## config.mk

```make
export PLATFORM = ihp-sg13g2
export DESIGN_NAME = bram_rd_arbiter
export DESIGN_NICKNAME = d
export VERILOG_FILES = /design/src/rtl/bram_rd_arbiter.sv
export SDC_FILE = /design/constraint.sdc
export NUM_CORES = 1
export LEC_CHECK = 0
export BUFFER_PORTS_ARGS = -buffer_cell sg13g2_buf_2
export CORE_MARGIN = 17
export CORE_UTILIZATION = 35
export CTS_CLUSTER_DIAMETER = 40
export DETAILED_ROUTE_END_ITERATION = 6
export PLACE_DENSITY = 0.85
export SYNTH_ARGS = -nofsm -noshare
export SYNTH_HDL_FRONTEND = slang
export SYNTH_SLANG_ARGS = --single-unit
```

## constraint.sdc

```tcl
create_clock -name CLK -period 1.2 [get_ports CLK]
set_input_delay 0.24 -clock CLK [delete_from_list [all_inputs] [get_ports CLK]]
set_output_delay 0.24 -clock CLK [all_outputs]
set_load 0.01 [all_outputs]
```

## src/rtl/bram_rd_arbiter.sv

```systemverilog
// Read-port arbiter sharing one BRAM read request/response pair among n_clients.
// Define BRAM_RD_ARB_RR_EN for round-robin grant; otherwise lowest index wins.
module bram_rd_arbiter #(
    parameter int n_clients       = 4,
    parameter int addr_width      = 10,
    parameter int data_width      = 32,
    parameter int max_outstanding = 2
) (
    input  logic                            CLK,
    input  logic                            RST,
    input  logic [n_clients-1:0]            CL_REQ_EN,
    input  logic [n_clients*addr_width-1:0] CL_REQ_ADDR,
    output logic [n_clients-1:0]            CL_REQ_RDY,
    output logic [data_width-1:0]           CL_RSP,
    output logic [n_clients-1:0]            CL_RSP_RDY,
    input  logic [n_clients-1:0]            CL_RSP_EN,
    output logic [addr_width-1:0]           RD_ADDR,
    output logic                            RD_EN,
    input  logic                            RD_RDY,
    input  logic [data_width-1:0]           RES,
    input  logic                            RES_RDY,
    output logic                            RES_EN
);
    localparam int tag_w = (n_clients > 1) ? $clog2(n_clients) : 1;
    localparam int ptr_w = (max_outstanding > 1) ? $clog2(max_outstanding) : 1;
    localparam int cnt_w = $clog2(max_outstanding + 1);

    logic [tag_w-1:0] tag_q [max_outstanding];
    logic [tag_w-1:0] tag_d [max_outstanding];
    logic [ptr_w-1:0] wr_q, wr_d, rd_q, rd_d;
    logic [cnt_w-1:0] cnt_q, cnt_d;
    logic [tag_w-1:0] rr_q, rr_d;

    logic             eligible, win_found, accept, push, pop;
    logic [tag_w-1:0] win_idx;

    // Acceptance depends only on registered occupancy, never on this cycle's pop.
    assign eligible = !RST && RD_RDY && (cnt_q < cnt_w'(max_outstanding));

`ifdef BRAM_RD_ARB_RR_EN
    logic [tag_w:0] scan;

    always_comb begin
        win_found = 1'b0;
        win_idx   = '0;
        scan      = '0;
        for (int k = 0; k < n_clients; k++) begin
            scan = {1'b0, rr_q} + (tag_w+1)'(k);
            if (scan >= (tag_w+1)'(n_clients)) scan = scan - (tag_w+1)'(n_clients);
            if (!win_found && CL_REQ_EN[scan[tag_w-1:0]]) begin
                win_found = 1'b1;
                win_idx   = scan[tag_w-1:0];
            end
        end
    end
`else
    always_comb begin
        win_found = 1'b0;
        win_idx   = '0;
        for (int i = n_clients - 1; i >= 0; i--) begin
            if (CL_REQ_EN[i]) begin
                win_found = 1'b1;
                win_idx   = tag_w'(i);
            end
        end
    end
`endif

    assign accept = eligible && win_found;
    assign push   = accept;

    always_comb begin
        CL_REQ_RDY = '0;
        RD_ADDR    = '0;
        if (accept) CL_REQ_RDY[win_idx] = 1'b1;
        for (int i = 0; i < n_clients; i++) begin
            if (win_idx == tag_w'(i)) RD_ADDR = CL_REQ_ADDR[i*addr_width +: addr_width];
        end
    end

    assign RD_EN = accept;

    // Results come back strictly in order, so the FIFO head names the owner.
    always_comb begin
        CL_RSP_RDY = '0;
        if (!RST && RES_RDY && (cnt_q != '0)) CL_RSP_RDY[tag_q[rd_q]] = 1'b1;
    end

    assign CL_RSP = RES;
    assign pop    = |(CL_RSP_EN & CL_RSP_RDY);
    assign RES_EN = pop;

    always_comb begin
        tag_d = tag_q;
        wr_d  = wr_q;
        rd_d  = rd_q;
        cnt_d = cnt_q;
        rr_d  = rr_q;
        if (push) begin
            tag_d[wr_q] = win_idx;
            wr_d        = (wr_q == ptr_w'(max_outstanding - 1)) ? '0 : wr_q + 1'b1;
            rr_d        = (win_idx == tag_w'(n_clients - 1)) ? '0 : win_idx + 1'b1;
        end
        if (pop) rd_d = (rd_q == ptr_w'(max_outstanding - 1)) ? '0 : rd_q + 1'b1;
        if (push && !pop) cnt_d = cnt_q + 1'b1;
        else if (!push && pop) cnt_d = cnt_q - 1'b1;
    end

    always_ff @(posedge CLK) begin
        if (RST) begin
            for (int i = 0; i < max_outstanding; i++) tag_q[i] <= '0;
            wr_q  <= '0;
            rd_q  <= '0;
            cnt_q <= '0;
            rr_q  <= '0;
        end else begin
            tag_q <= tag_d;
            wr_q  <= wr_d;
            rd_q  <= rd_d;
            cnt_q <= cnt_d;
            rr_q  <= rr_d;
        end
    end

`ifndef SYNTHESIS
    a_res_rdy_nonempty: assert property (@(posedge CLK) disable iff (RST)
        RES_RDY |-> (cnt_q != '0));
    a_pop_nonempty: assert property (@(posedge CLK) disable iff (RST)
        RES_EN |-> (cnt_q != '0));
    // A dequeue from a client that is not at the head is dropped, but still flagged.
    a_rsp_en_without_rdy: assert property (@(posedge CLK) disable iff (RST)
        ((CL_RSP_EN & ~CL_RSP_RDY) == '0));
`endif
endmodule

```

## ihp-sg13g2_excerpts/config.mk

```make
# From ihp-sg13g2/config.mk (excerpt)
# A value set with ?= is a default, which the design's own settings replace.
export DONT_USE_CELLS += \
sg13g2_lgcp_1 \
sg13g2_sighold \
sg13g2_slgcp_1 \
sg13g2_dfrbp_2
export IO_PLACER_V ?= Metal2
export IO_PLACER_H ?= Metal3
export MIN_ROUTING_LAYER    ?= Metal2
export MAX_ROUTING_LAYER    ?= Metal5
```

## ihp-sg13g2_excerpts/tech.lef

```lef
# From ihp-sg13g2/lef/sg13g2_tech.lef (excerpt)
LAYER Metal2
  TYPE ROUTING ;
  DIRECTION VERTICAL ;
  PITCH 0.48 ;
  WIDTH 0.20 ;
END Metal2
LAYER Metal3
  TYPE ROUTING ;
  DIRECTION HORIZONTAL ;
  PITCH 0.42 ;
  WIDTH 0.20 ;
END Metal3
LAYER Metal4
  TYPE ROUTING ;
  DIRECTION VERTICAL ;
  PITCH 0.48 ;
  WIDTH 0.20 ;
END Metal4
LAYER Metal5
  TYPE ROUTING ;
  DIRECTION HORIZONTAL ;
  PITCH 0.42 ;
  WIDTH 0.20 ;
END Metal5
# From ihp-sg13g2/lef/sg13g2_stdcell.lef (excerpt)
SITE CoreSite
  CLASS CORE ;
  SIZE 0.48 BY 3.78 ;
END CoreSite
```

## ihp-sg13g2_excerpts/setRC.tcl

```tcl
# From ihp-sg13g2/setRC.tcl (excerpt)
# kohm/um and pF/um, for estimates until the routed wires are extracted.
set_layer_rc -layer Metal2 -resistance 2.53519E-03 -capacitance 1.69121E-04
set_layer_rc -layer Metal3 -resistance 1.54329E-03 -capacitance 1.82832E-04
set_layer_rc -layer Metal4 -resistance 6.31424E-04 -capacitance 1.66454E-04
set_layer_rc -layer Metal5 -resistance 6.84051E-04 -capacitance 8.57431E-05
set_wire_rc -signal -resistance 2.07259E-03 -capacitance 1.73072E-04
set_wire_rc -clock -resistance 2.48603E-03 -capacitance 1.44812E-04
```

## ihp-sg13g2_excerpts/cells.lib

```liberty
/* Excerpt of the cell library that the flow read, with its values unchanged. Cells: for some kinds
   of gate, the type with the most instances after synthesis (run 1). Some cells of the worst setup
   path after synthesis (run 1) are included. Some of that path's arcs have their delay table, with
   only the index points near the path's slews and loads. Where several tables fit an arc's edges,
   the slowest sets its delay; tables that set no delay on this path are left out. The other tables
   are samples, cut to their first index points. Other cells, attributes and tables are omitted. */
/* ihp-sg13g2/lib/sg13g2_stdcell_typ_1p20V_25C.lib */
library (sg13g2_stdcell_typ_1p20V_25C) {
  delay_model : table_lookup;
  capacitive_load_unit (1,pf);
  leakage_power_unit : "1pW";
  time_unit : "1ns";
  voltage_unit : "1V";
  input_threshold_pct_fall : 50;
  input_threshold_pct_rise : 50;
  nom_temperature : 25;
  nom_voltage : 1.2;
  output_threshold_pct_fall : 50;
  output_threshold_pct_rise : 50;
  slew_lower_threshold_pct_fall : 20;
  slew_lower_threshold_pct_rise : 20;
  slew_upper_threshold_pct_fall : 80;
  slew_upper_threshold_pct_rise : 80;
  operating_conditions (sg13g2_stdcell_typ_1p20V_25C) {
    process : 1;
    temperature : 25;
    voltage : 1.2;
  }
  power_lut_template (POWER_7x7ds1) {
    variable_1 : input_transition_time;
    variable_2 : total_output_net_capacitance;
  }
  lu_table_template (TIMING_DELAY_7x7ds1) {
    variable_1 : input_net_transition;
    variable_2 : total_output_net_capacitance;
  }
  power_lut_template (passive_POWER_7x1ds1) {
    variable_1 : input_transition_time;
  }
  cell (sg13g2_a22oi_1) {
    area : 10.8486;
    cell_leakage_power : 138.865;
    pin (Y) {
      direction : "output";
      function : "!((A1*A2)+(B1*B2))";
      max_capacitance : 0.3;
      timing () {
        related_pin : "A2";
        timing_sense : negative_unate;
        timing_type : combinational;
        when : "(A1 * B1)";
        cell_fall (TIMING_DELAY_7x7ds1) {
          index_1 ("0.0966, 0.174, 0.3294");
          index_2 ("0.001, 0.0234, 0.039");
          values ( \
            "0.0785711, 0.180684, 0.24529", \
            "0.0991092, 0.213344, 0.280313", \
            "0.128457, 0.267354, 0.341973" \
          );
        }
      }
    }
    pin (A1) {
      direction : "input";
      capacitance : 0.00310361;
      rise_capacitance : 0.00308057;
      fall_capacitance : 0.00312665;
    }
    pin (A2) {
      direction : "input";
      capacitance : 0.00309569;
      rise_capacitance : 0.00314706;
      fall_capacitance : 0.00304433;
    }
    pin (B1) {
      direction : "input";
      capacitance : 0.00303787;
      rise_capacitance : 0.00317505;
      fall_capacitance : 0.0029007;
    }
    pin (B2) {
      direction : "input";
      capacitance : 0.00301539;
      rise_capacitance : 0.00307879;
      fall_capacitance : 0.002952;
    }
  }
  cell (sg13g2_buf_1) {
    area : 7.2576;
    cell_leakage_power : 110.317;
    pin (X) {
      direction : "output";
      function : "A";
      max_capacitance : 0.3;
      timing () {
        related_pin : "A";
        timing_sense : positive_unate;
        timing_type : combinational;
        cell_rise (TIMING_DELAY_7x7ds1) {
          index_1 ("0.0966, 0.174");
          index_2 ("0.0234, 0.039");
          values ( \
            "0.149228, 0.192875", \
            "0.170779, 0.214343" \
          );
        }
      }
      internal_power () {
        related_pin : "A";
        rise_power (POWER_7x7ds1) {
          index_1 ("0.0186, 0.0966");
          index_2 ("0.001, 0.0234");
          values ( \
            "0.00571442, 0.00612442", \
            "0.00544305, 0.00577911" \
          );
        }
      }
    }
    pin (A) {
      direction : "input";
      capacitance : 0.00226339;
      rise_capacitance : 0.00229273;
      fall_capacitance : 0.00223405;
    }
  }
  cell (sg13g2_dfrbpq_1) {
    area : 48.9888;
    cell_leakage_power : 510.516;
    pin (Q) {
      direction : "output";
      function : "IQ";
      max_capacitance : 0.3;
    }
    pin (CLK) {
      direction : "input";
      capacitance : 0.00276968;
      rise_capacitance : 0.00296935;
      fall_capacitance : 0.00253673;
      internal_power () {
        rise_power (passive_POWER_7x1ds1) {
          index_1 ("0.0186, 0.0966");
          values ( \
            "0.0110468, 0.0106605" \
          );
        }
      }
    }
    pin (D) {
      direction : "input";
      capacitance : 0.00141962;
      rise_capacitance : 0.00140953;
      fall_capacitance : 0.00142972;
    }
    pin (RESET_B) {
      direction : "input";
      capacitance : 0.00508666;
      rise_capacitance : 0.00509659;
      fall_capacitance : 0.00507838;
    }
    ff (IQ,IQN) {
      clear : "RESET_B'";
      clocked_on : "CLK";
      next_state : "D";
    }
  }
  cell (sg13g2_nor2_1) {
    area : 7.2576;
    cell_leakage_power : 82.9235;
    pin (Y) {
      direction : "output";
      function : "!(A+B)";
      max_capacitance : 0.3;
    }
    pin (A) {
      direction : "input";
      capacitance : 0.00304068;
      rise_capacitance : 0.00301218;
      fall_capacitance : 0.00306918;
    }
    pin (B) {
      direction : "input";
      capacitance : 0.00291906;
      rise_capacitance : 0.00299277;
      fall_capacitance : 0.00284534;
    }
  }
  cell (sg13g2_nor3_1) {
    area : 9.072;
    pin (Y) {
      direction : "output";
      function : "!(A+B+C)";
      max_capacitance : 0.3;
      timing () {
        related_pin : "C";
        timing_sense : negative_unate;
        timing_type : combinational;
        cell_rise (TIMING_DELAY_7x7ds1) {
          index_1 ("0.0186, 0.0966, 0.174");
          index_2 ("0.001, 0.0234, 0.039");
          values ( \
            "0.05497, 0.255903, 0.392517", \
            "0.079928, 0.28532, 0.42247", \
            "0.0963977, 0.315647, 0.452484" \
          );
        }
      }
    }
    pin (A) {
      direction : "input";
      capacitance : 0.00301098;
      rise_capacitance : 0.00297013;
      fall_capacitance : 0.00305182;
    }
    pin (B) {
      direction : "input";
      capacitance : 0.00302226;
      rise_capacitance : 0.00301265;
      fall_capacitance : 0.00303188;
    }
    pin (C) {
      direction : "input";
      capacitance : 0.00289876;
      rise_capacitance : 0.00297618;
      fall_capacitance : 0.00282134;
    }
  }
  cell (sg13g2_o21ai_1) {
    area : 9.072;
    cell_leakage_power : 126.64;
    pin (Y) {
      direction : "output";
      function : "!((A1+A2)*B1)";
      max_capacitance : 0.3;
      timing () {
        related_pin : "B1";
        timing_sense : negative_unate;
        timing_type : combinational;
        when : "(!A1 * A2)";
        cell_rise (TIMING_DELAY_7x7ds1) {
          index_1 ("0.0186, 0.0966, 0.174");
          index_2 ("0.001, 0.0234, 0.039");
          values ( \
            "0.0262113, 0.103863, 0.156151", \
            "0.049992, 0.147256, 0.200681", \
            "0.0625123, 0.18345, 0.241251" \
          );
        }
      }
    }
    pin (A1) {
      direction : "input";
      capacitance : 0.00337155;
      rise_capacitance : 0.00346418;
      fall_capacitance : 0.00327892;
    }
    pin (A2) {
      direction : "input";
      capacitance : 0.0033406;
      rise_capacitance : 0.00352754;
      fall_capacitance : 0.00315366;
    }
    pin (B1) {
      direction : "input";
      capacitance : 0.00320963;
      rise_capacitance : 0.00329962;
      fall_capacitance : 0.00311964;
    }
  }
}
```

Word-level counts from Yosys, hierarchy flattened
Cells that the tools add are included.
{"block": "word_totals", "register_bits": 8, "input_bits": 84, "out_inout_bits": 52, "elab_cells": 68}
{"block": "classes", "n_addsub": 4, "n_lt_le_gt_ge": 8, "n_eq_ne": 3, "mux": 28, "bitwise": 3, "reduce_logical": 17}
{"operator": "10-bit two-way mux", "count": 4}
{"operator": "2-bit two-way mux", "count": 10}
{"operator": "1-bit logical AND", "count": 10}
{"operator": "1-bit two-way mux", "count": 8}
{"operator": "4-bit two-way mux", "count": 2}
{"operator": "2-bit by 3-bit less-than comparator with 1-bit output (second input constant)", "count": 2}
{"operator": "4-bit bitwise AND", "count": 1}
{"operator": "4-bit bitwise mux", "count": 1}
{"operator": "1-bit demux with 2-bit select", "count": 2}
{"operator": "2-bit equality test (second input constant)", "count": 2}
{"operator": "2-bit by 1-bit greater-or-equal comparator with 1-bit output (second input constant)", "count": 2}
{"operator": "2-bit greater-or-equal comparator (second input constant)", "count": 2}
{"operator": "1-bit NOT with 2-bit output", "count": 2}
{"operator": "2-bit nonzero test", "count": 2}
{"operator": "4-bit OR reduction", "count": 1}
{"operator": "1-bit logical NOT", "count": 3}
{"operator": "1-bit adder (second input constant)", "count": 2}
{"operator": "2-bit by 1-bit adder with 2-bit output (second input constant)", "count": 1}
{"operator": "2-bit demux with 1-bit select", "count": 1}
{"operator": "2-bit by 1-bit equality test with 1-bit output (second input constant)", "count": 1}
{"operator": "2-bit logical NOT", "count": 1}
{"operator": "2-bit by 1-bit less-than comparator with 1-bit output (second input constant)", "count": 1}
{"operator": "2-bit less-than comparator (second input constant)", "count": 1}
{"operator": "2-bit by 1-bit subtractor with 2-bit output (second input constant)", "count": 1}

Depth between registers and ports, before layout
Gate-level depths: netlist (run 1).
{"block": "logic_depth", "ltp_word": 14, "ltp_mapped": 6, "ltp_nobuf": 5}

Worst setup path after synthesis (run 1)
Ideal clock, no wire load.
{"block": "synth_path", "kind": "in2out", "start": "in CL_REQ_EN[2]", "end": "out RD_ADDR[0]", "t_arrival_ns": 0.767, "required_ns": 0.960, "slack_ns": 0.193, "path_stages": 5, "n_path_buf": 1, "cell_sequence": "nand2b_1 nor3_1 buf_1 a22oi_1 o21ai_1"}
{"block": "synth_via", "elab_chain_cells": 8, "word_cells_on_any_way": 11, "classes_between": "eq/ne (3); mux (7); reduce/logical (1)"}
{"element": "start: declaration", "line_no": "11", "text": "input logic [n_clients-1:0] CL_REQ_EN,"}
{"element": "2-bit two-way mux * (3 in a row)", "line_no": "61", "text": "if (CL_REQ_EN[i]) begin"}
{"element": "2-bit logical NOT", "line_no": "77", "text": "if (win_idx == tag_w'(i)) RD_ADDR = CL_REQ_ADDR[i*addr_width +: addr_width];"}
{"element": "10-bit two-way mux (3 in a row)", "line_no": "77"}
{"element": "10-bit two-way mux *", "line_no": "77"}
{"element": "end: declaration", "line_no": "17", "text": "output logic [addr_width-1:0] RD_ADDR,"}
Mark *: on every way between the ends. The rest lies on a longest branch, timed or not.

Worst setup path after layout (run 1)
{"block": "layout_path", "start": "reg rd_q", "end": "out RES_EN"}
{"block": "layout_via", "elab_chain_cells": 11, "word_cells_on_any_way": 12, "classes_between": "order compare (2); mux (6); bitwise (2); reduce/logical (2)"}
{"element": "start: declaration", "line_no": "30", "text": "logic [ptr_w-1:0] wr_q, wr_d, rd_q, rd_d;"}
{"element": "start signal: assignment", "line_no": "119", "text": "rd_q <= rd_d;"}
{"element": "1-bit NOT with 2-bit output (implied by the code) *", "line_no": "86", "text": "if (!RST && RES_RDY && (cnt_q != '0)) CL_RSP_RDY[tag_q[rd_q]] = 1'b1;"}
{"element": "2-bit two-way mux (implied by the code) * (3 in a row)", "line_no": "86"}
{"element": "2-bit by 3-bit less-than comparator with 1-bit output (implied by the code) / 2-bit by 1-bit greater-or-equal comparator with 1-bit output (equally long branches)", "line_no": "86"}
{"element": "1-bit logical AND (implied by the code)", "line_no": "86"}
{"element": "1-bit two-way mux (implied by the code)", "line_no": "86"}
{"element": "1-bit demux with 2-bit select *", "line_no": "86"}
{"element": "4-bit two-way mux *", "line_no": "86"}
{"element": "4-bit bitwise AND *", "line_no": "90", "text": "assign pop = |(CL_RSP_EN & CL_RSP_RDY);"}
{"element": "4-bit OR reduction *", "line_no": "90"}
{"element": "end: declaration", "line_no": "22", "text": "output logic RES_EN"}
Mark *: on every way between the ends. The rest lies on a longest branch, timed or not. The select of a mux whose other input is x is not followed.

Use of the excerpt's cells after synthesis (run 1)
{"cell": "buf_1", "count": 37, "total_area_um2": 268.5}
{"cell": "a22oi_1", "count": 23, "total_area_um2": 249.5}
{"cell": "o21ai_1", "count": 14, "total_area_um2": 127.0}
{"cell": "nor2_1", "count": 11, "total_area_um2": 79.8}
{"cell": "dfrbpq_1", "count": 8, "total_area_um2": 391.9}
{"cell": "nor3_1", "count": 8, "total_area_um2": 72.6}
{"cell": "other types (19)", "count": 44, "total_area_um2": 497.1}
{"cell": "all cells", "count": 145, "total_area_um2": 1686.5}

Worst setup path after synthesis (run 1), arc by arc
Ideal clock, no wire load.
{"block": "synth_path_start", "kind": "in2out", "port_arrival_ns": 0.2400}
{"cell": "nand2b_1", "arc": "A_N -> Y", "edges": "fall -> fall", "in_slew_ns": 0.0000, "fanout": 2, "load_cap_pF": 0.0058, "cell_delay_ns": 0.0756, "out_arrival_ns": 0.3156}
{"cell": "nor3_1", "arc": "C -> Y", "edges": "fall -> rise", "in_slew_ns": 0.0482, "fanout": 2, "load_cap_pF": 0.0054, "cell_delay_ns": 0.1046, "out_arrival_ns": 0.4202}
{"cell": "buf_1", "arc": "A -> X", "edges": "rise -> rise", "in_slew_ns": 0.1107, "fanout": 10, "load_cap_pF": 0.0309, "cell_delay_ns": 0.1742, "out_arrival_ns": 0.5944}
{"cell": "a22oi_1", "arc": "A2 -> Y", "edges": "rise -> fall", "in_slew_ns": 0.1344, "fanout": 1, "load_cap_pF": 0.0031, "cell_delay_ns": 0.0988, "out_arrival_ns": 0.6932}
{"cell": "o21ai_1", "arc": "B1 -> Y", "edges": "fall -> rise", "in_slew_ns": 0.0590, "fanout": 1, "load_cap_pF": 0.0100, "cell_delay_ns": 0.0738, "out_arrival_ns": 0.7670}
{"block": "synth_path_end", "t_arrival_ns": 0.7670, "required_ns": 0.9600, "slack_ns": 0.1930}

==> results of run 1 <==
## cells in the mapped netlist
library cell  count
or4_1             1
xor2_1            2
tiehi             1
nor2b_1           4
nand2b_1          1
mux4_1            1
nor3_1            8
inv_1             6
buf_1            37
nand3_1           4
xnor2_1           2
dfrbpq_1          8
o21ai_1          14
and3_1            2
nand2b_2          1
a22oi_1          23
nor2_1           11
a21o_1            1
nand2_1           3
and2_1            4
a21oi_1           5
nor2_2            1
mux2_1            2
buf_4             1
buf_8             2
## through the flow
step	instances	worst slack (ns)
finish	202	0.0252
global route	202	-0.0411
CTS	201	0.00129
detailed placement	196	-0.000494
global placement	196	0.0402
floorplan	152	0.193
## kinds of logic (layout without fill, tap and decap cells)
| family | Yosys count | in the layout |
|---|---|---|
| buf+inv | 46 | 96 |
| compound gates | 43 | 43 |
| simple gates | 40 | 40 |
| flops | 8 | 8 |
| xor+xnor | 4 | 4 |
| mux | 3 | 3 |
| other cells | 1 | 8 |
## worst max-delay path, delay by kind of cell (launching register included)
| kind | cells | cell delay, ns |
|---|---|---|
| buffers and inverters | 2 | 0.11 |
| DFF | 1 | 0.21 |
| muxes | 2 | 0.40 |
| and+or+nand+nor | 1 | 0.06 |
## layout by cell type (no fill, tap or decap), types with 2 or more instances in the layout
master / synthesis / final
inv_1: 6 / 4
nor3_1: 8 / 7
nor2_1: 11 / 11
nand2_1: 3 / 3
xor2_1: 2 / 2
a21oi_1: 5 / 5
tiehi: 1 / 8
a22oi_1: 23 / 23
buf_1: 37 / 13
dfrbpq_1: 8 / 6
nor2b_1: 4 / 3
buf_2: 0 / 73
inv_2: 0 / 2
and2_1: 4 / 4
nand3_1: 4 / 4
xnor2_1: 2 / 2
o21ai_1: 14 / 14
mux2_1: 2 / 2
and3_1: 2 / 2
dfrbpq_2: 0 / 2
buf_8: 2 / 3
## sequential cells by signal (all words and copies together), names as in the netlist
register / flops
cnt_q: 2
tag_q: 4
rd_q: 1
wr_q: 1
## worst min path at each step
stage | cells past startpoint | from | to
2_1_floorplan | 2 | cnt_q[0] | cnt_q[1]
3_3_place_gp | 2 | tag_q[3] | tag_q[3]
3_5_place_dp | 2 | tag_q[3] | tag_q[3]
4_1_cts | 2 | wr_q | tag_q[0]
5_1_grt | 2 | cnt_q[0] | cnt_q[1]
6_report | 2 | cnt_q[0] | cnt_q[1]
## cell type report
type	count	share of cell area
multi-input cells	90	0.413
flip-flops and latches	8	0.174
inverters	6	0.0160
clock buffers	3	0.0120
tie cells	8	0.0256
repair buffers	87	0.359
## layer usage
layer / up-vias / global-route usage
Metal4: 0 / 0.00181
Metal5: - / 0
Metal1: 592 / -
Metal2: 503 / 0.191
Metal3: 39 / 0.0676
## what timing repair did
action | in CTS | in global routing
gates resized for setup | 2 | 7
setup endpoints to repair | 2 | 11
pin swaps | 0 | 1
setup buffers | 2 | 1
hold endpoints to repair | 0 | 0
## report_power, final
group	switching (mW)	internal, mW	total, mW
clock	0.0579	0.0495	0.107
combinational	0.110	0.126	0.236
sequential	0.0119	0.384	0.396
==> flow_summary_export.csv, run 1 <==
group,metric,value,unit
power_and_ir_drop,power.total,0.739,mW
critical_path,r2r_cells,6,
synthesis,syn_area,1690,um2
timing,maxSlewViolCount,0,
timing,fin_crit,1.17,ns
timing,worst-slew-pin-transition,0.173,ns
critical_path,crit_path_end_kind,"output port",
critical_path,slowest_stage,"mux4_1",
floorplan,dieArea,10700,um2
global_routing,overflow,0,
drt,drt_iter0_drc,79,
clock_tree,cts_hold_buf,0,
power_and_ir_drop,static-leakage-power,147,nW
synthesis,synth_seq_cells,8,
clock_tree,h-tree-depth,1,
global_routing,grt_pass1_wl,7.24,mm
floorplan,initial_core_util,0.380,
synthesis,syn_inst,145,
floorplan,die_height,103,um
drt,route.metal4.wl,238,um
timing,grt_setup_unrepaired,"yes",
global_routing,antenna_found_initial,0,
clock_tree,clock_sinks,8,
drt,wl_metal3,1.50,mm
global_routing,grt_pass1_vias,1101,
synthesis,synth_simple_gate_area_share,0.212,
timing,fin_setup_tns,0,ns
drt,vias_per_cell,5.61,
critical_path,worstPathArrival,0.93,ns
placement,dpl.hpwl,4.09,mm
critical_path,critical_path.max_fanout,4,
timing,clock_skew,0.00121,ns
critical_path,r2r_start,"rd_q",
floorplan,fp.coreArea,4440,um2
floorplan,rows,17,
drt,top_layer_used,"Metal4",
placement,gp_congestion,0.530,
synthesis,synth_top_area_frac,0.232,
layout,final_layout_size_suffix_gt1_frac,0.426,
timing,whs,0.343,ns
synthesis,synth_top_area_cell,"dfrbpq_1",
floorplan,pin_count,136,
floorplan,tapCellCount,0,
synthesis,synth_comb_area_leader,"compound AO/OA/AOI/OAI gates",
drt,wl,4.79,mm
timing,hold_viol,0,
clock_tree,numCtsBuffers,3,
critical_path,path_class,"flop to output port",
placement,placed_area,2180,um2
critical_path,start_kind,"flop",
hold_path,hp-class,"flop to flop",
clock_tree,cts-root-buf,"buf_2",
critical_path,rrSetupSlack,0.13,ns
critical_path,crit_end,"RES_EN",
synthesis,synth-xor-area-share,0.0344,
power_and_ir_drop,p_per_area,326,nW/um2
synthesis,synth_warnings,1,
global_routing,grt_util_all_layers,0.0608,
synthesis,syn_avg_cell_area,11.6,um2
critical_path,cp_cell_sequence,"mux2_1 -> mux4_1 -> nand2b_2 -> inv_2 -> buf_8",
outcome,outcome,"completed",
synthesis,synth_compound_area_frac,0.258,
timing,finalCritPeriodShare,0.979,
layout,seq_area,396,um2
layout,nets,288,
synthesis,yosys-top-cells-area,"dfrbpq_1, buf_1, a22oi_1",
drt,wl_metal2,3.05,mm
layout,fin_area,2270,um2
layout,final_util,0.511,
clock_tree,cts_tree,"built",
clock_tree,clkTransAtPathRegs,0.05,ns
run,cap_violations,0,
timing,clock.fmax,851,MHz
layout,syn_to_final_growth,34.5,%
clock_tree,clockBufferDepth,2,
synthesis,ys_seq_area_frac,0.232,
timing,finalSetupViolCount,0,
drt,via_count,1134,
synthesis,muxShareOfSynthArea,0.0441,
synthesis,synth_cell_type_count,25,
layout,n_antenna_cell,0,
critical_path,startpoint,"rd_q",
layout,fillerInstances,285,
clock_tree,clock_latency,0.15,ns
critical_path,required,0.96,ns
placement,port_buffers,71,
floorplan,fp.dieW,103,um
critical_path,reg2reg_to,"rd_q",
drt,dr.pass1.iters,4,
timing,fanout_violations,0,
drt,wl_per_cell,23.7,um
drt,ant_nets,0,
power_and_ir_drop,vdd_drop_max,1.86,mV
drt,drc,0,
layout,multiInputGateArea,938,um2
global_routing,grt_max_degree,9,
critical_path,critical_path.max_stage_delay,0.23,ns
timing,slew_headroom,0.931,
Note: power is estimated with default switching activity, not from simulation.
==> inputs of run 2 (changes only) <==
Clock period 1.2 ns to 1.3 ns, I/O delays scaled along.
==> flow_summary_export.csv, run 2 (synthesis results as in run 1) <==
group,metric,value,unit
power_and_ir_drop,p_switching,0.161,mW
timing,fin_crit,1.22,ns
power_and_ir_drop,switching_share,0.240,
critical_path,r2r_start,"rd_q",
critical_path,start_kind,"flop",
critical_path,crit_path_end_kind,"output port",
drt,dr.pass1.iters,4,
floorplan,fp.coreArea,4440,um2
timing,fanout_violations,0,
floorplan,tapCellCount,0,
global_routing,grt_max_degree,9,
run,cap_violations,0,
placement,port_buffers,71,
floorplan,rows,17,
timing,finalSetupViolCount,0,
outcome,outcome,"completed",
layout,nets,283,
floorplan,die_height,103,um
drt,drt_iter0_drc,95,
hold_path,whs_path_depth,2,
power_and_ir_drop,pwr-share-seq,0.543,
timing,slew_headroom,0.910,
layout,n_antenna_cell,0,
clock_tree,cts_hold_buf,0,
floorplan,dieArea,10700,um2
critical_path,rrSetupSlack,0.31,ns
timing,grt_setup_unrepaired,"no",
drt,wl_per_cell,24.1,um
placement,gp_congestion,0.534,
drt,vias_per_cell,5.63,
timing,clock.fmax,822,MHz
power_and_ir_drop,p_per_area,305,nW/um2
hold_path,hp-class,"flop to flop",
clock_tree,h-tree-depth,1,
power_and_ir_drop,vdd_drop_max,1.68,mV
layout,layout_commonest_cell,"buf_2",
clock_tree,clockBufferDepth,2,
global_routing,grt_pass1_wl,7.21,mm
layout,layout_common_cells,"buf_2, a22oi_1, o21ai_1",
clock_tree,clock_latency,0.15,ns
clock_tree,numCtsBuffers,3,
timing,maxSlewViolCount,0,
power_and_ir_drop,p_clk_frac,0.141,
placement,dpl.hpwl,4.11,mm
drt,ant_nets,0,
power_and_ir_drop,power.total,0.673,mW
placement,dp_cells,193,
floorplan,fp.dieW,103,um
layout,finalNonFillerCells,197,
hold_path,worstHoldStart,"cnt_q[0]",
critical_path,r2r_cells,5,
power_and_ir_drop,internal_power,0.512,mW
floorplan,pin_count,136,
layout,final_layout_size_suffix_gt1_frac,0.421,
power_and_ir_drop,static-leakage-power,150,nW
power_and_ir_drop,combPwrFrac,0.316,
layout,syn_to_final_growth,30.8,%
layout,largest_reg_flops,4,
critical_path,path_class,"flop to output port",
timing,worst-slew-pin-transition,0.226,ns
timing,clock_skew,0.000363,ns
global_routing,antenna_found_initial,0,
drt,wl,4.75,mm
drt,via_count,1110,
drt,drc,0,
layout,top_register,"tag_q",
clock_tree,cts_tree,"built",
floorplan,initial_core_util,0.380,
global_routing,grt_util_all_layers,0.0612,
hold_path,min_to,"cnt_q[1]",
global_routing,overflow,0,
layout,largestRegisters,"tag_q (4), cnt_q (2)",
global_routing,grt_pass1_vias,1125,
critical_path,worstPathArrival,0.96,ns
critical_path,reg2reg_to,"cnt_q[0]",
clock_tree,cts-root-buf,"buf_2",
timing,finalCritPeriodShare,0.936,
critical_path,required,1.04,ns
clock_tree,clock_sinks,8,
critical_path,critical_path.max_fanout,4,
timing,fin_setup_tns,0,ns
timing,hold_viol,0,
clock_tree,clkTransAtPathRegs,0.05,ns
==> run 2: cell types whose count changed in the layout (fill, tap and decap cells not counted), sizes merged <==
cell / before / now
buf: 90 / 85
==> run 2: how the worst max path moves through the flow <==
stage	start	end	slack (ns)	cells past startpoint
CTS	rd_q	RES_EN	0.04	5
detailed placement	CL_REQ_EN[2]	RD_ADDR[9]	0.07	7
floorplan	CL_REQ_EN[2]	RD_ADDR[0]	0.25	5
global route	CL_REQ_EN[2]	RD_ADDR[9]	0.001	7
finish	rd_q	RES_EN	0.08	5
global placement	CL_REQ_EN[2]	RD_ADDR[6]	0.09	7
==> run 2: cell type report <==
cell class	instances	area, um2
Sequential cell	8	394
Fill cell	286	2240
Multi-Input combinational cell	90	933
Inverter	6	32.7
Timing Repair Buffer	82	762
Clock buffer	3	27.2
Tie cell	8	58.1
==> run 2: critical path, stage by stage, from the launching register on <==
cell	delay, ns
dfrbpq_2	0.21
mux2_1	0.18
mux4_1	0.21
nand2b_2	0.08
inv_1	0.04
buf_2	0.08
==> run 2: per-stage QoR <==
stage                     hold WS (ns)  worst slack, ns  instance area (um2)  utilization
after floorplan                  0.300            0.253                 1740            -
after global placement           0.328           0.0854                 2160        0.487
after detailed placement         0.333           0.0723                 2160        0.487
after CTS                        0.347           0.0380                 2190        0.493
after global routing             0.379          0.00108                 2210        0.497
final                            0.341           0.0835                 2210        0.497
==> run 2: per-layer routing <==
metal   wire, um  global-route usage  part of all wire  up-vias
Metal2      3080               0.186              0.65      496
Metal4       117             0.00181             0.025        2
Metal1         -                   -                 -      583
Metal3      1550              0.0727              0.33       29
Metal5         2                   0           0.00042        -
==> run 2: power by group through the flow <==
stage / logic [mW] / registers, mW / clock network [mW]
after detailed placement: 0.210 / 0.370 / 0
after floorplan: 0.142 / 0.366 / 0
after CTS: 0.211 / 0.365 / 0.0976
final: 0.213 / 0.365 / 0.0952
after global placement: 0.207 / 0.369 / 0
after global routing: 0.235 / 0.367 / 0.112
==> run 2: what timing repair did <==
action / CTS / global route
endpoints found under the setup margin: 0 / 7
setup buffers: 0 / 1
gates resized for setup: 0 / 2
==> inputs of run 3 (changes only) <==
Settings changed: PLACE_DENSITY 0.85 to 0.87, SLEW_MARGIN set to 20.
==> flow_summary_export.csv, run 3 (synthesis results as in run 1) <==
group,metric,value,unit
clock_tree,clock_sinks,8,
clock_tree,clkTransAtPathRegs,0.05,ns
drt,ant_nets,0,
timing,grt_setup_unrepaired,"no",
critical_path,cpMostUsedCell,"buf_2",
timing,clock_skew,0.00231,ns
timing,slew_headroom,0.901,
placement,dpl.hpwl,4.33,mm
global_routing,antenna_found_initial,0,
timing,worst-slew-pin-transition,0.248,ns
global_routing,overflow,0,
critical_path,critical_path.max_stage_delay,0.16,ns
power_and_ir_drop,static-leakage-power,149,nW
placement,gp_congestion,0.527,
timing,fanout_violations,0,
drt,wl,5.05,mm
floorplan,die_height,103,um
timing,fin_setup_tns,0,ns
floorplan,fp.coreArea,4440,um2
clock_tree,clock_latency,0.15,ns
floorplan,tapCellCount,0,
floorplan,dieArea,10700,um2
critical_path,path_class,"input port to output port",
layout,top_register,"tag_q",
timing,clock.fmax,809,MHz
power_and_ir_drop,p_per_area,306,nW/um2
placement,port_buffers,71,
floorplan,initial_core_util,0.380,
layout,final_layout_size_suffix_gt1_frac,0.412,
drt,drt_iter0_drc,54,
hold_path,hp-class,"flop to flop",
clock_tree,clockBufferDepth,2,
global_routing,grt_pass1_wl,7.60,mm
clock_tree,h-tree-depth,1,
global_routing,grt_max_degree,9,
clock_tree,cts_tree,"built",
clock_tree,cts_hold_buf,0,
layout,largestRegisters,"tag_q (4), cnt_q (2)",
critical_path,slowest_stage,"a21o_1",
critical_path,cp_cell_sequence,"buf_2 -> nor2_1 -> a21o_1 -> buf_4 -> a22oi_1 -> o21ai_1 -> buf_2",
clock_tree,cts-root-buf,"buf_2",
clock_tree,numCtsBuffers,3,
critical_path,critical_path.max_fanout,8,
drt,wl_per_cell,25.4,um
layout,largest_reg_flops,4,
timing,maxSlewViolCount,0,
drt,dr.pass1.iters,4,
run,cap_violations,0,
drt,via_count,1135,
power_and_ir_drop,vdd_drop_max,1.55,mV
timing,finalSetupViolCount,0,
layout,nets,285,
layout,final_util,0.499,
floorplan,pin_count,136,
critical_path,worstPathArrival,0.98,ns
layout,layout_commonest_cell,"buf_2",
floorplan,fp.dieW,103,um
timing,finalCritPeriodShare,0.950,
layout,layout_common_cells,"buf_2, a22oi_1, o21ai_1",
critical_path,start_kind,"input port",
drt,vias_per_cell,5.70,
critical_path,required,1.04,ns
global_routing,grt_util_all_layers,0.0639,
layout,syn_to_final_growth,31.3,%
floorplan,rows,17,
drt,drc,0,
timing,fin_crit,1.24,ns
outcome,outcome,"completed",
timing,hold_viol,0,
critical_path,crit_path_end_kind,"output port",
global_routing,grt_pass1_vias,1109,
layout,n_antenna_cell,0,
run 3: cell count changes in the layout (fill, tap and decap cells not counted), sizes merged:
cell,delta
buf,+2
run 3: final cells by class:
cell class / count / area [um2]
tie: 8 / 58.1
multi-input combinational: 90 / 933
timing repair buffer: 84 / 771
inverter: 6 / 32.7
clock buffer: 3 / 27.2
sequential: 8 / 394
fill: 283 / 2230
run 3: final timing paths:
kind,from,end,slack (ns),cells past startpoint
max reg2reg,rd_q,rd_q,0.32,5
max,CL_REQ_EN[2],RD_ADDR[3],0.06,7
min,tag_q[3],tag_q[3],0.34,2
min reg2reg,tag_q[3],tag_q[3],0.34,2
run 3: worst max-delay path: cells and delay by family:
family | cells | cell delay [ns]
buf+inv | 3 | 0.31
compound gates | 3 | 0.28
simple gates | 1 | 0.12
run 3: power by group:
group	switching, mW	internal [mW]	total (mW)
clock	0.0515	0.0456	0.0972
sequential	0.0115	0.354	0.365
combinational	0.103	0.112	0.214
total	0.166	0.511	0.677
run 3: repair_timing:
item | CTS | global route
setup endpoints to repair | 1 | 9
pin swaps | 0 | 0
resized for setup | 1 | 2
setup buffers | 0 | 3
run 3: through the flow:
stage | instances | hold slack (ns) | total power [mW] | instance area [um2] | setup slack (ns)
after global routing | 199 | 0.356 | 0.710 | 2220 | 0.0232
after global placement | 193 | 0.322 | 0.574 | 2150 | 0.0856
after floorplan | 152 | 0.300 | 0.509 | 1740 | 0.253
final | 199 | 0.335 | 0.677 | 2220 | 0.0644
after CTS | 196 | 0.339 | 0.676 | 2180 | 0.0340
after detailed placement | 193 | 0.324 | 0.580 | 2150 | 0.0415
run 3: layer usage:
metal,global-route usage,routed length [um],up-vias
Metal1,-,-,586
Metal2,0.195,3180,496
Metal3,0.0747,1600,53
Metal4,0.00317,264,0
Metal5,0,0,-
